==> src/rtl/four_bit_mux_arbiter.sv <==
// Round-robin arbiter sharing a 4-bit 2:1 mux between two req/gnt requesters,
// with a burst limit and a one-entry valid/ready output register.
module four_bit_mux_arbiter #(
  parameter int unsigned MAX_BURST = 4
) (
  input  logic       clk,
  input  logic       reset,
  input  logic       req_0,
  input  logic [3:0] In_0,
  input  logic       req_1,
  input  logic [3:0] In_1,
  output logic       gnt_0,
  output logic       gnt_1,
  output logic       Select,
  output logic [3:0] Out,
  output logic       out_valid,
  input  logic       out_ready
);

  localparam int unsigned CNT_W = 4;

  typedef enum logic [1:0] {
    IDLE   = 2'd0,
    SERVE0 = 2'd1,
    SERVE1 = 2'd2
  } state_t;

  state_t           state;
  state_t           state_nxt;
  state_t           other_state;
  logic [CNT_W-1:0] burst_cnt;
  logic [CNT_W-1:0] burst_nxt;
  logic [CNT_W-1:0] cnt_inc;
  logic             last_served;
  logic             last_nxt;
  logic             select_nxt;
  logic             can_accept;
  logic             xfer;
  logic             mine;
  logic             other;

  assign can_accept = !out_valid || out_ready;

  // Next-state, grant and burst bookkeeping.
  always_comb begin
    state_nxt   = state;
    burst_nxt   = burst_cnt;
    last_nxt    = last_served;
    select_nxt  = Select;
    gnt_0       = 1'b0;
    gnt_1       = 1'b0;
    xfer        = 1'b0;
    mine        = 1'b0;
    other       = 1'b0;
    other_state = IDLE;
    cnt_inc     = burst_cnt + CNT_W'(1);

    case (state)
      IDLE: begin
        burst_nxt = '0;
        if (req_0 && req_1) begin
          state_nxt = last_served ? SERVE0 : SERVE1;
        end else if (req_0) begin
          state_nxt = SERVE0;
        end else if (req_1) begin
          state_nxt = SERVE1;
        end
      end
      SERVE0, SERVE1: begin
        mine        = (state == SERVE1) ? req_1 : req_0;
        other       = (state == SERVE1) ? req_0 : req_1;
        other_state = (state == SERVE1) ? SERVE0 : SERVE1;
        gnt_0       = (state == SERVE0) && req_0 && can_accept;
        gnt_1       = (state == SERVE1) && req_1 && can_accept;
        xfer        = gnt_0 || gnt_1;
        if (!mine) begin
          burst_nxt = '0;
          state_nxt = other ? other_state : IDLE;
        end else if (xfer) begin
          last_nxt = (state == SERVE1);
          // Burst limit: hand over if the other side waits, otherwise restart the count.
          if (cnt_inc == CNT_W'(MAX_BURST)) begin
            burst_nxt = '0;
            if (other) begin
              state_nxt = other_state;
            end
          end else begin
            burst_nxt = cnt_inc;
          end
        end
      end
      default: begin
        state_nxt = IDLE;
        burst_nxt = '0;
      end
    endcase

    // Select follows the serving state and holds through IDLE.
    case (state_nxt)
      SERVE0:  select_nxt = 1'b0;
      SERVE1:  select_nxt = 1'b1;
      default: select_nxt = Select;
    endcase
  end

  // State and output registers.
  always_ff @(posedge clk) begin
    if (reset) begin
      state       <= IDLE;
      burst_cnt   <= '0;
      last_served <= 1'b1;
      Select      <= 1'b0;
      Out         <= 4'b0000;
      out_valid   <= 1'b0;
    end else begin
      state       <= state_nxt;
      burst_cnt   <= burst_nxt;
      last_served <= last_nxt;
      Select      <= select_nxt;
      if (xfer) begin
        Out       <= Select ? In_1 : In_0;
        out_valid <= 1'b1;
      end else if (out_ready) begin
        out_valid <= 1'b0;
      end
    end
  end

endmodule

==> config.mk <==
export PLATFORM = asap7
export DESIGN_NAME = four_bit_mux_arbiter
export DESIGN_NICKNAME = d
export VERILOG_FILES = /design/src/rtl/four_bit_mux_arbiter.sv
export SDC_FILE = /design/constraint.sdc
export NUM_CORES = 1
export LEC_CHECK = 0
export BUFFER_PORTS_ARGS = -buffer_cell BUFx3_ASAP7_75t_R
export CORE_AREA = 1 1 5.7 5.9
export CORNER = WC
export DETAILED_ROUTE_END_ITERATION = 10
export DIE_AREA = 0 0 6.7 6.9
export PLACE_DENSITY = 0.85
export SLEW_MARGIN = 20
export SYNTH_ARGS = -nofsm -noshare
export SYNTH_HDL_FRONTEND = slang
export SYNTH_SLANG_ARGS = --single-unit
==> constraint.sdc <==
# times in ps, capacitances in fF
create_clock -name clk -period 500 [get_ports clk]
set_clock_uncertainty 10 [all_clocks]
set_input_delay 150 -clock clk [delete_from_list [all_inputs] [get_ports clk]]
set_output_delay 150 -clock clk [all_outputs]
set_load 2 [all_outputs]
==> results of run 1 <==
-- worst max-delay path, cell delays in order, from the launching register on --
cell and delay [ps]:
DFFHQNx1 110, INVx1 30, AND3x2 57, AND2x2 37, BUFx3 29
-- logic make-up (layout without fill, tap and decap cells) --
group / count (synthesis) / after routing / synth area share (%)
buffers and inverters: 21 / 40 / 12.8
DFF: 13 / 13 / 34.9
and+or+nand+nor: 29 / 29 / 25.4
xor gates and xnor gates: 1 / 1 / 1.48
AOI/OAI and AO/OA: 25 / 25 / 25.4
-- stage by stage --
step	worst slack (ps)	instances	instance area, µm²	hold WS (ps)	power, mW
global route	5.55	142	13.3	91.0	0.0546
finish	16.0	142	13.3	93.3	0.0529
CTS	7.11	139	13.1	92.8	0.0528
global placement	38.2	135	12.8	94.7	0.0396
floorplan	86.8	89	10.8	92.4	0.0369
detailed placement	37.0	135	12.8	96.4	0.0398
-- worst max-delay path by stage --
stage,start,endpoint,slack [ps]
floorplan,out_ready,Select,87
global placement,req_1,gnt_1,38
detailed placement,req_1,gnt_1,37
CTS,state[0],gnt_0,7
global route,state[0],gnt_0,6
finish,state[0],gnt_0,16
-- final cells by class --
| class | instances | share of cell area, % |
|---|---|---|
| Clock buffer | 4 | 2.19 |
| Inverter | 13 | 4.38 |
| Multi-Input combinational cell | 55 | 42.7 |
| Sequential cell | 13 | 28.5 |
| Tap cell | 34 | 7.45 |
| Timing Repair Buffer | 23 | 14.8 |
-- cells in the mapped netlist (all sizes together) --
library cell / number
NOR2: 4
AND2: 10
AO21: 6
DFFHQN: 13
NAND2: 4
OA211: 7
INV: 13
OR4: 1
OA21: 2
AND5: 1
OAI21: 5
AND3: 5
XOR2: 1
AO221: 1
OR3: 1
OR2: 3
BUF: 8
AOI21: 4
-- power breakdown --
part	leakage, nW	switching, mW	internal [mW]
clock network	3.77	0.00743	0.00631
registers	35.1	0.00120	0.0259
logic	130	0.00506	0.00688
total	169	0.0137	0.0391
-- layer usage --
metal	global-route usage [%]	up-vias	routed length [µm]
M1	-	328	-
M2	9.16	348	57
M3	10.2	47	86
M4	2.46	7	22
M5	2.80	0	7
M6	0	0	0
M7	0	-	0
-- what timing repair did --
item / in CTS / in global routing
setup buffers: 0 / 3
endpoints found under the setup margin: 0 / 2
gates resized for setup: 0 / 1
hold buffers: 0 / 0
-- state kept, by name, indices dropped and copies added, names as in the netlist --
register,cells
Out,4
burst_cnt,4
last_served,1
state,2
Select,1
out_valid,1
==> metrics.txt, run 1 <==
RSZ-0062 raised after global routing=false; wire length of the first global-routing pass=299 µm; critical path required time=340 ps; buffer depth of the longest clock path=2; run status=completed; clock tree from TritonCTS=done; Worst Min Path Start=reset; worst min-delay path endpoint=out_valid; Total Neg Setup Slack=0 ps; FILL cells=123; arrival time at the worst endpoint=324 ps; post-layout utilization of the core=a little over three fifths; wire length per cell=between 1 and 1.5 µm; largest net degree at the start of global routing=14; number of buffers added by the clock tree synthesis step=3; Final setup violation count=0; final net count=between 100 and 150; Initial DRT Pass Iterations=4; number of synthesized register bits=13; transition at the pin with the smallest max-transition slack=166 ps; clock-pin slew reported for the worst setup and hold paths after clock tree synthesis=around 36 ps; Worst setup SP type=flop; average cell area after synthesis=0.122 µm²; Max H-tree Level=1; clock period minus worst slack=roughly 480 ps; number of DRC markers in iteration 0=36; fraction of the yosys area taken by sequential cells=34.9%; Relative slew margins=48.3%; net count after synthesis=102; final max-slew violation count=0; Synth area leaders=DFFHQNx1 (35%), AND2x2 (8.1%), OA211x2 (7.5%); worst voltage drop across the vdd grid=between 1 and 1.5 mV; layout overhead on the synthesized area=22.7%; Syn Std Cell Area=10.8 µm²; slack of the worst reg-to-reg path=111 ps; die footprint=46.2 µm²; highest net fanout along the worst path=6; reg-to-reg critical path endpoint=burst_cnt[0]; source of the worst register-to-register timing path=state[0]; count of unresolved DRC violations after routing=0; timing-limited maximum frequency=2.07 GHz; Sequential cell area=3.79 µm²; GRT Total Usage=between 5 and 6%; final wirelength=~170 µm; initial standard-cell utilization of the core=around half; via count of the first global-routing pass=767; CTS Root Buffer Type=BUFx2; half-perimeter wire length after detailed placement=roughly 150 µm; cell depth of the worst hold path=2; clock latency at the later pin of the worst-skew pair=60 ps; final RePlAce weighted congestion=0.474; area inside the core boundary=21.3 µm²; Setup crit end kind=output port; max-cap violations=0; type of the setup path with the least slack=reg -> out; number of hold-slack violations in the final timing report=0; worst hold path class=in -> reg; gate count after technology mapping=89; Vias=730; width of the chip=roughly 6.7 µm; number of warnings reported in the yosys synthesis log=1; distinct cell type count of the synthesized netlist=21; depth of the most critical reg-to-reg path=5; commonest cells after routing, fill and taps aside=BUFx3 (20), DFFHQNx1 (13), INVx1 (12), AND2x2 (10); power per unit of standard cell area=3980 nW/µm²; DIE HEIGHT=6.90 µm; number of top-level pins=21; area share of the largest cell type after synthesis=about a third; leakage=169 nW; ratio of routed vias to standard cells=5.14; largest area contributor in the synthesized netlist=DFFHQNx1; leading cell type in the layout, fill and taps excluded=BUFx3; input/output buffers=20; number of rows in the core area=17; fraction of layout cells with a size suffix above 1=50.0%; clk sink count=13; remaining number of nets flagged by the antenna check after routing=0; fraction of the cycle the final worst path needs=96.8%; total area of multi-input combinational cells=about 5.7 µm²; sum of overflow across all layers after global routing=0; number of inserted diodes=0
Power figures use the tool's default switching activity.
==> inputs of run 2 (changes only) <==
--- a/config.mk
+++ b/config.mk
@@ -13,3 +13,3 @@
 export PLACE_DENSITY = 0.85
-export SLEW_MARGIN = 20
+export SLEW_MARGIN = 0
 export SYNTH_ARGS = -nofsm -noshare
==> constraint.sdc (replaced) <==
# times in ps, capacitances in fF
create_clock -name clk -period 500 [get_ports clk]
set_clock_uncertainty 10 [all_clocks]
set_input_delay 25 -clock clk [delete_from_list [all_inputs] [get_ports clk]]
set_output_delay 25 -clock clk [all_outputs]
set_load 2 [all_outputs]
==> run 2 against run 1 <==
  * Maximum frequency rose by 21%
  * Hold slack got worse by 91 ps
  * Routed wire length rose by 6.3%
  * Critical path type is now reg -> reg
  * Non-clock buffer count fell by 1
  * Design area fell by 0.66%
  * Via count rose by 6.4%
  * Worst setup slack improved by 84 ps
  * Count of clock-buffer cells in the layout did not move
  * Sequential share of layout area rose by 0.19 points
  * Register-to-register slack got worse by 11 ps
  * Cell count fell by 0.70%
  * Critical path depth rose by 1
==> metrics.txt, run 2 (same netlist as run 1, synthesis figures left out) <==
run status=completed; Setup Slack @ Placement=106 ps (+69.1 ps); clk sink count=13 (unchanged); Total Neg Setup Slack=0 ps (unchanged); critical path required time=533 ps (+193 ps); Max H-tree Level=1 (unchanged); ratio of routed vias to standard cells=5.51 (+7.2%); Min Hold Slack=2.30 ps (-91.0 ps); half-perimeter wire length after detailed placement=149 µm (+2.2%); Relative slew margins=49.4% (+1.2 points); FILL cells=130 (+5.7%); relative contribution of the clock network to total power=26.4% (+0.4 points); sum of overflow across all layers after global routing=0 (unchanged); Net Sw Power=0.0140 mW (+2.1%); clock period minus worst slack=400 ps (-84.1 ps); clock tree from TritonCTS=done; wire length per cell=1.31 µm (+7.1%); final net count=121 (-0.82%); die footprint=46.2 µm² (unchanged); buffer depth of the longest clock path=2 (unchanged); type of the setup path with the least slack=reg -> reg; Combinational Power Share=22.5% (-0.3 points); sequential fraction of design power=51.1% (about the same); worst voltage drop across the vdd grid=1.42 mV (+13%); share of total power consumed by net switching=26.3% (+0.48 points); Critical-path top delay cell=DFFHQNx1; number of inserted diodes=0 (unchanged); worst hold path class=in -> reg; count of unresolved DRC violations after routing=0 (unchanged); timing-limited maximum frequency=2.50 GHz (+21%); transition at the pin with the smallest max-transition slack=162 ps (-3.72 ps); highest cell delay on the worst timing path=111 ps (about the same); Final setup violation count=0 (unchanged); highest net fanout along the worst path=13 (+7); crit-path cells=INVx1 -> AND3x1 -> OAI21x1 -> XOR2x2 -> AND2x2; post-layout utilization of the core=62.0% (-0.41 points); cell internal power dissipation=0.0389 mW (-0.37%); final max-slew violation count=0 (unchanged); wire length of the first global-routing pass=322 µm (+7.7%); fraction of the cycle the final worst path needs=80.0% (-17 points); final RePlAce weighted congestion=0.477 (+0.59%); CTS Root Buffer Type=BUFx2; clock-pin slew reported for the worst setup and hold paths after clock tree synthesis=36 ps (about the same); fraction of layout cells with a size suffix above 1=48.6% (-1.4 points); number of top-level pins=21 (unchanged); width of the chip=6.70 µm (unchanged); layout overhead on the synthesized area=21.9%; clock latency at the later pin of the worst-skew pair=61 ps (about the same); Initial DRT Pass Iterations=2 (-2); number of hold-slack violations in the final timing report=0 (unchanged); via count of the first global-routing pass=796 (+3.8%); largest net degree at the start of global routing=14 (unchanged); number of DRC markers in iteration 0=20 (-44%); Vias=777 (+6.4%); final worst-path setup slack=100 ps (+84.1 ps); number of rows in the core area=17 (unchanged); GRT Total Usage=5.46% (+0.43 points); input/output buffers=20 (unchanged); max-cap violations=0 (unchanged); DIE HEIGHT=6.90 µm (unchanged); final wirelength=185 µm (+6.3%); area inside the core boundary=21.3 µm² (unchanged); count of instances resized after the clock tree is built=0 (unchanged); leading cell type in the layout, fill and taps excluded=BUFx3; Worst setup SP type=flop; number of buffers added by the clock tree synthesis step=3 (unchanged); leakage=167 nW (-1.4%); arrival time at the worst endpoint=433 ps (+109 ps); power per unit of standard cell area=4010 nW/µm² (+0.93%); initial standard-cell utilization of the core=50.9% (unchanged); RSZ-0062 raised after global routing=false; Setup crit end kind=flop; overall power consumption=0.0531 mW (+0.27%); commonest cells after routing, fill and taps aside=BUFx3 (20), DFFHQNx1 (13), INVx1 (12), AND2x2 (10), OA211x2 (7); remaining number of nets flagged by the antenna check after routing=0 (unchanged); Top Registers=Out (4), burst_cnt (4), state (2)
run 2: layout make-up:
class	instances	area (µm²)	share of cell area, %
Clock buffer	4	0.292	2.21
Inverter	13	0.583	4.41
Multi-Input combinational cell	55	5.67	42.9
Timing Repair Buffer	22	1.90	14.3
Tap cell	34	0.991	7.50
Sequential cell	13	3.79	28.7
run 2: per-stage QoR:
step | instances | cell area [µm²]
after floorplan | 89 | 10.8
after global placement | 135 | 12.8
after detailed placement | 135 | 12.8
after CTS | 141 | 13.2
after global routing | 141 | 13.2
final | 141 | 13.2
run 2: per-layer routing:
metal | vias up | GRT usage (%) | wire (µm)
M1 | 326 | - | -
M2 | 392 | 10.5 | 65
M3 | 44 | 10.4 | 88
M7 | - | 0 | 0
M6 | 0 | 0 | 0
M5 | 0 | 3.79 | 12
M4 | 15 | 2.17 | 18
run 2: worst paths after layout:
kind                            slack (ps)            to    startpoint  depth (start not counted)
worst max-delay path                   100  burst_cnt[0]      state[0]                          5
worst max register to register         100  burst_cnt[0]      state[0]                          5
worst min-delay path                     2     out_valid     out_ready                          3
worst min register to register          96  burst_cnt[2]  burst_cnt[2]                          2
run 2: power by group through the flow:
stage               clock (mW)  combinational (mW)  sequential (mW)
finish                  0.0140              0.0119           0.0271
global route            0.0149              0.0125           0.0273
CTS                     0.0141              0.0120           0.0271
detailed placement           0              0.0117           0.0281
global placement             0              0.0116           0.0281
floorplan                    0             0.00894           0.0279
run 2: timing repair:
action / in CTS / in global routing
hold buffers: 2 / 0
endpoints found under the hold margin: 3 / 0
setup buffers: 0 / 0
run 2: worst max-delay path, delay by kind of cell, from the launching register on:
kind,cells,cell delay [ps]
compound gates,1,66
xor+xnor,1,72
buf+inv,1,32
flops,1,111
simple gates,2,90
==> inputs of run 3 (changes only) <==
Settings changed: CORE_AREA 1 1 5.7 5.9 to 1 1 6 6.2, DIE_AREA 0 0 6.7 6.9 to 0 0 7 7.2, PLACE_DENSITY 0.85 to 0.8.
Clock period 500 ps to 330 ps, I/O delays scaled along.
==> run 3 against run 2 <==
  * The flow now finishes with violations (setup timing)
  * Routed wire length rose by 11%
  * Sequential power rose by 51%
  * Design area rose by 13%
  * Maximum frequency rose by 21%
  * Count of clock-buffer cells in the layout did not move
  * Register-to-register slack got worse by 100 ps
  * Power rose by 56%
  * Global-route usage rose by 0.13 points
  * Non-clock buffer count rose by 18
  * Hold slack improved by 5.6 ps
  * Critical endpoint is now Out[3]
  * Largest cell class unchanged
==> metrics.txt, run 3 (same netlist as run 1, synthesis figures left out) <==
run status=finished with violations; violations in the final reports=setup timing; commonest cells after routing, fill and taps aside=BUFx3 (23), BUFx2 (21), DFFHQNx1 (13), INVx1 (11), AND2x2 (10); number of inserted diodes=0 (unchanged); depth of the most critical reg-to-reg path=6 (+1); number of top-level pins=21 (unchanged); overall power consumption=0.0830 mW (+56%); leakage=201 nW (+21%); width of the chip=7 µm (+4.5%); RSZ-0062 raised after global routing=true; ratio of routed vias to standard cells=5.24 (-4.9%); clock latency at the later pin of the worst-skew pair=60 ps (about the same); worst voltage drop across the vdd grid=2.40 mV (+68%); Worst setup SP type=flop; max-cap violations=0 (unchanged); fraction of the cycle the final worst path needs=100% (+20 points); wire length per cell=1.28 µm (-2.5%); final RePlAce weighted congestion=0.514 (+7.7%); buffer depth of the longest clock path=2 (unchanged); half-perimeter wire length after detailed placement=166 µm (+12%); Final setup violation count=2 (+2); highest net fanout along the worst path=5 (-8); clock-pin slew reported for the worst setup and hold paths after clock tree synthesis=36 ps (about the same); slack of the worst reg-to-reg path=-0.9 ps (-101 ps); power per unit of standard cell area=5570 nW/µm² (+39%); Worst setup startpoint=state[1]; clock period minus worst slack=331 ps (-69.0 ps); area inside the core boundary=24.1 µm² (+13%); Worst Min Path Start=req_0; GRT Total Usage=5.59% (+0.13 points); number of buffers added by the clock tree synthesis step=3 (unchanged); final max-slew violation count=0 (unchanged); clk sink count=13 (unchanged); CTS Root Buffer Type=BUFx2; wire length of the first global-routing pass=360 µm (+12%); critical path required time=360 ps (-173 ps); input/output buffers=20 (unchanged); cell depth of the worst hold path=4 (+1); length of routed wiring on M2=77 µm (+18%); cell internal power dissipation=0.0612 mW (+57%); final wirelength=206 µm (+11%); remaining number of nets flagged by the antenna check after routing=0 (unchanged); arrival time at the worst endpoint=361 ps (-72 ps); fraction of layout cells with a size suffix above 1=59.2% (+11 points); number of hold-slack violations in the final timing report=0 (unchanged); Relative slew margins=75.6% (+26 points); share of total power consumed by net switching=25.9% (-0.40 points); initial standard-cell utilization of the core=44.9% (-6.0 points); post-layout utilization of the core=61.7% (-0.32 points); sum of overflow across all layers after global routing=0 (unchanged); timing-limited maximum frequency=3.02 GHz (+21%); clock tree from TritonCTS=done; worst min-delay path endpoint=state[0]; routed length on M4=19 µm (+5.6%); Combinational Power Share=25.7% (+3.2 points); count of unresolved DRC violations after routing=0 (unchanged); via count of the first global-routing pass=861 (+8.2%); final worst-path setup slack=-0.881 ps (-101 ps); die footprint=50.4 µm² (+9.0%); sequential fraction of design power=49.5% (-1.6 points); FILL cells=126 (-3.1%); largest net degree at the start of global routing=8 (-6); Vias=844 (+8.6%); Net Sw Power=0.0215 mW (+54%); Top Registers=Out (4), burst_cnt (4), state (2); leading cell type in the layout, fill and taps excluded=BUFx3; Initial DRT Pass Iterations=2 (unchanged); layout overhead on the synthesized area=37.4%; source of the worst register-to-register timing path=state[1]; worst hold path class=in -> reg; transition at the pin with the smallest max-transition slack=78.0 ps (-83.8 ps); final net count=139 (+15%); type of the setup path with the least slack=reg -> reg; relative contribution of the clock network to total power=24.8% (-1.6 points); Setup crit end kind=flop; number of rows in the core area=18 (+1); Max H-tree Level=1 (unchanged); M3 wire length=101 µm (+15%); number of DRC markers in iteration 0=18 (-10%); reg-to-reg critical path endpoint=Out[3]; DIE HEIGHT=7.20 µm (+4.3%)
run 3: cell types whose count changed in the layout (fill, tap and decap cells not counted), sizes merged:
| cell | before | now |
|---|---|---|
| BUF | 26 | 44 |
run 3: worst max-delay path: stages (launching register included):
cell,delay (ps)
DFFHQNx1,102
INVx2,25
AND3x4,45
OAI21x1,28
BUFx3,43
NAND2x1,16
OA211x2,41
run 3: layer usage:
metal	track usage, %	up-vias	share of wire, %
M2	10.5	426	37
M3	11.8	49	49
M1	-	362	-
M4	2.21	7	9.2
M7	0	-	0
M6	0	0	0
M5	2.76	0	3.4
run 3: how the worst max path moves through the flow:
stage                    to  slack [ps]  cells after the start
2_1_floorplan  burst_cnt[2]         -36                      6
3_3_place_gp         Out[2]           2                      6
3_5_place_dp         Out[1]          -7                      6
4_1_cts              Out[2]        -0.1                      6
5_1_grt              Out[1]         -11                      6
6_report             Out[3]        -0.9                      6
run 3: metrics by stage:
stage | cells | hold WS, ps | setup WS (ps) | TNS [ps] | cell area (µm²)
after detailed placement | 148 | 31.9 | -6.95 | -22.7 | 13.7
after floorplan | 89 | -2.18 | -36.1 | -183 | 10.9
after global placement | 148 | 31.1 | 1.67 | 0 | 13.7
final | 161 | 7.91 | -0.881 | -1.29 | 14.9
after CTS | 159 | 7.07 | -0.122 | -0.152 | 14.7
after global routing | 161 | 13.1 | -11.4 | -66.5 | 14.9
run 3: final cells by class:
cell class | count | area [µm²] | share of cell area, %
sequential | 13 | 3.79 | 25.4
clock buffer | 4 | 0.292 | 1.96
multi-input combinational | 55 | 5.92 | 39.7
inverter | 13 | 0.598 | 4.01
timing repair buffer | 40 | 3.25 | 21.8
tap | 36 | 1.05 | 7.04
run 3: timing repair:
item,in CTS,in global routing
setup buffers,4,2
resized for setup,3,1
hold buffers,3,0
pin swaps,2,3
endpoints found under the hold margin,4,0
setup endpoints to repair,6,12
run 3: power by group through the flow:
| stage | Sequential, mW | Combinational, mW | Clock, mW |
|---|---|---|---|
| after floorplan | 0.0423 | 0.0137 | 0 |
| after global placement | 0.0423 | 0.0191 | 0 |
| after detailed placement | 0.0423 | 0.0195 | 0 |
| after CTS | 0.0410 | 0.0210 | 0.0209 |
| after global routing | 0.0411 | 0.0223 | 0.0220 |
| final | 0.0410 | 0.0213 | 0.0206 |
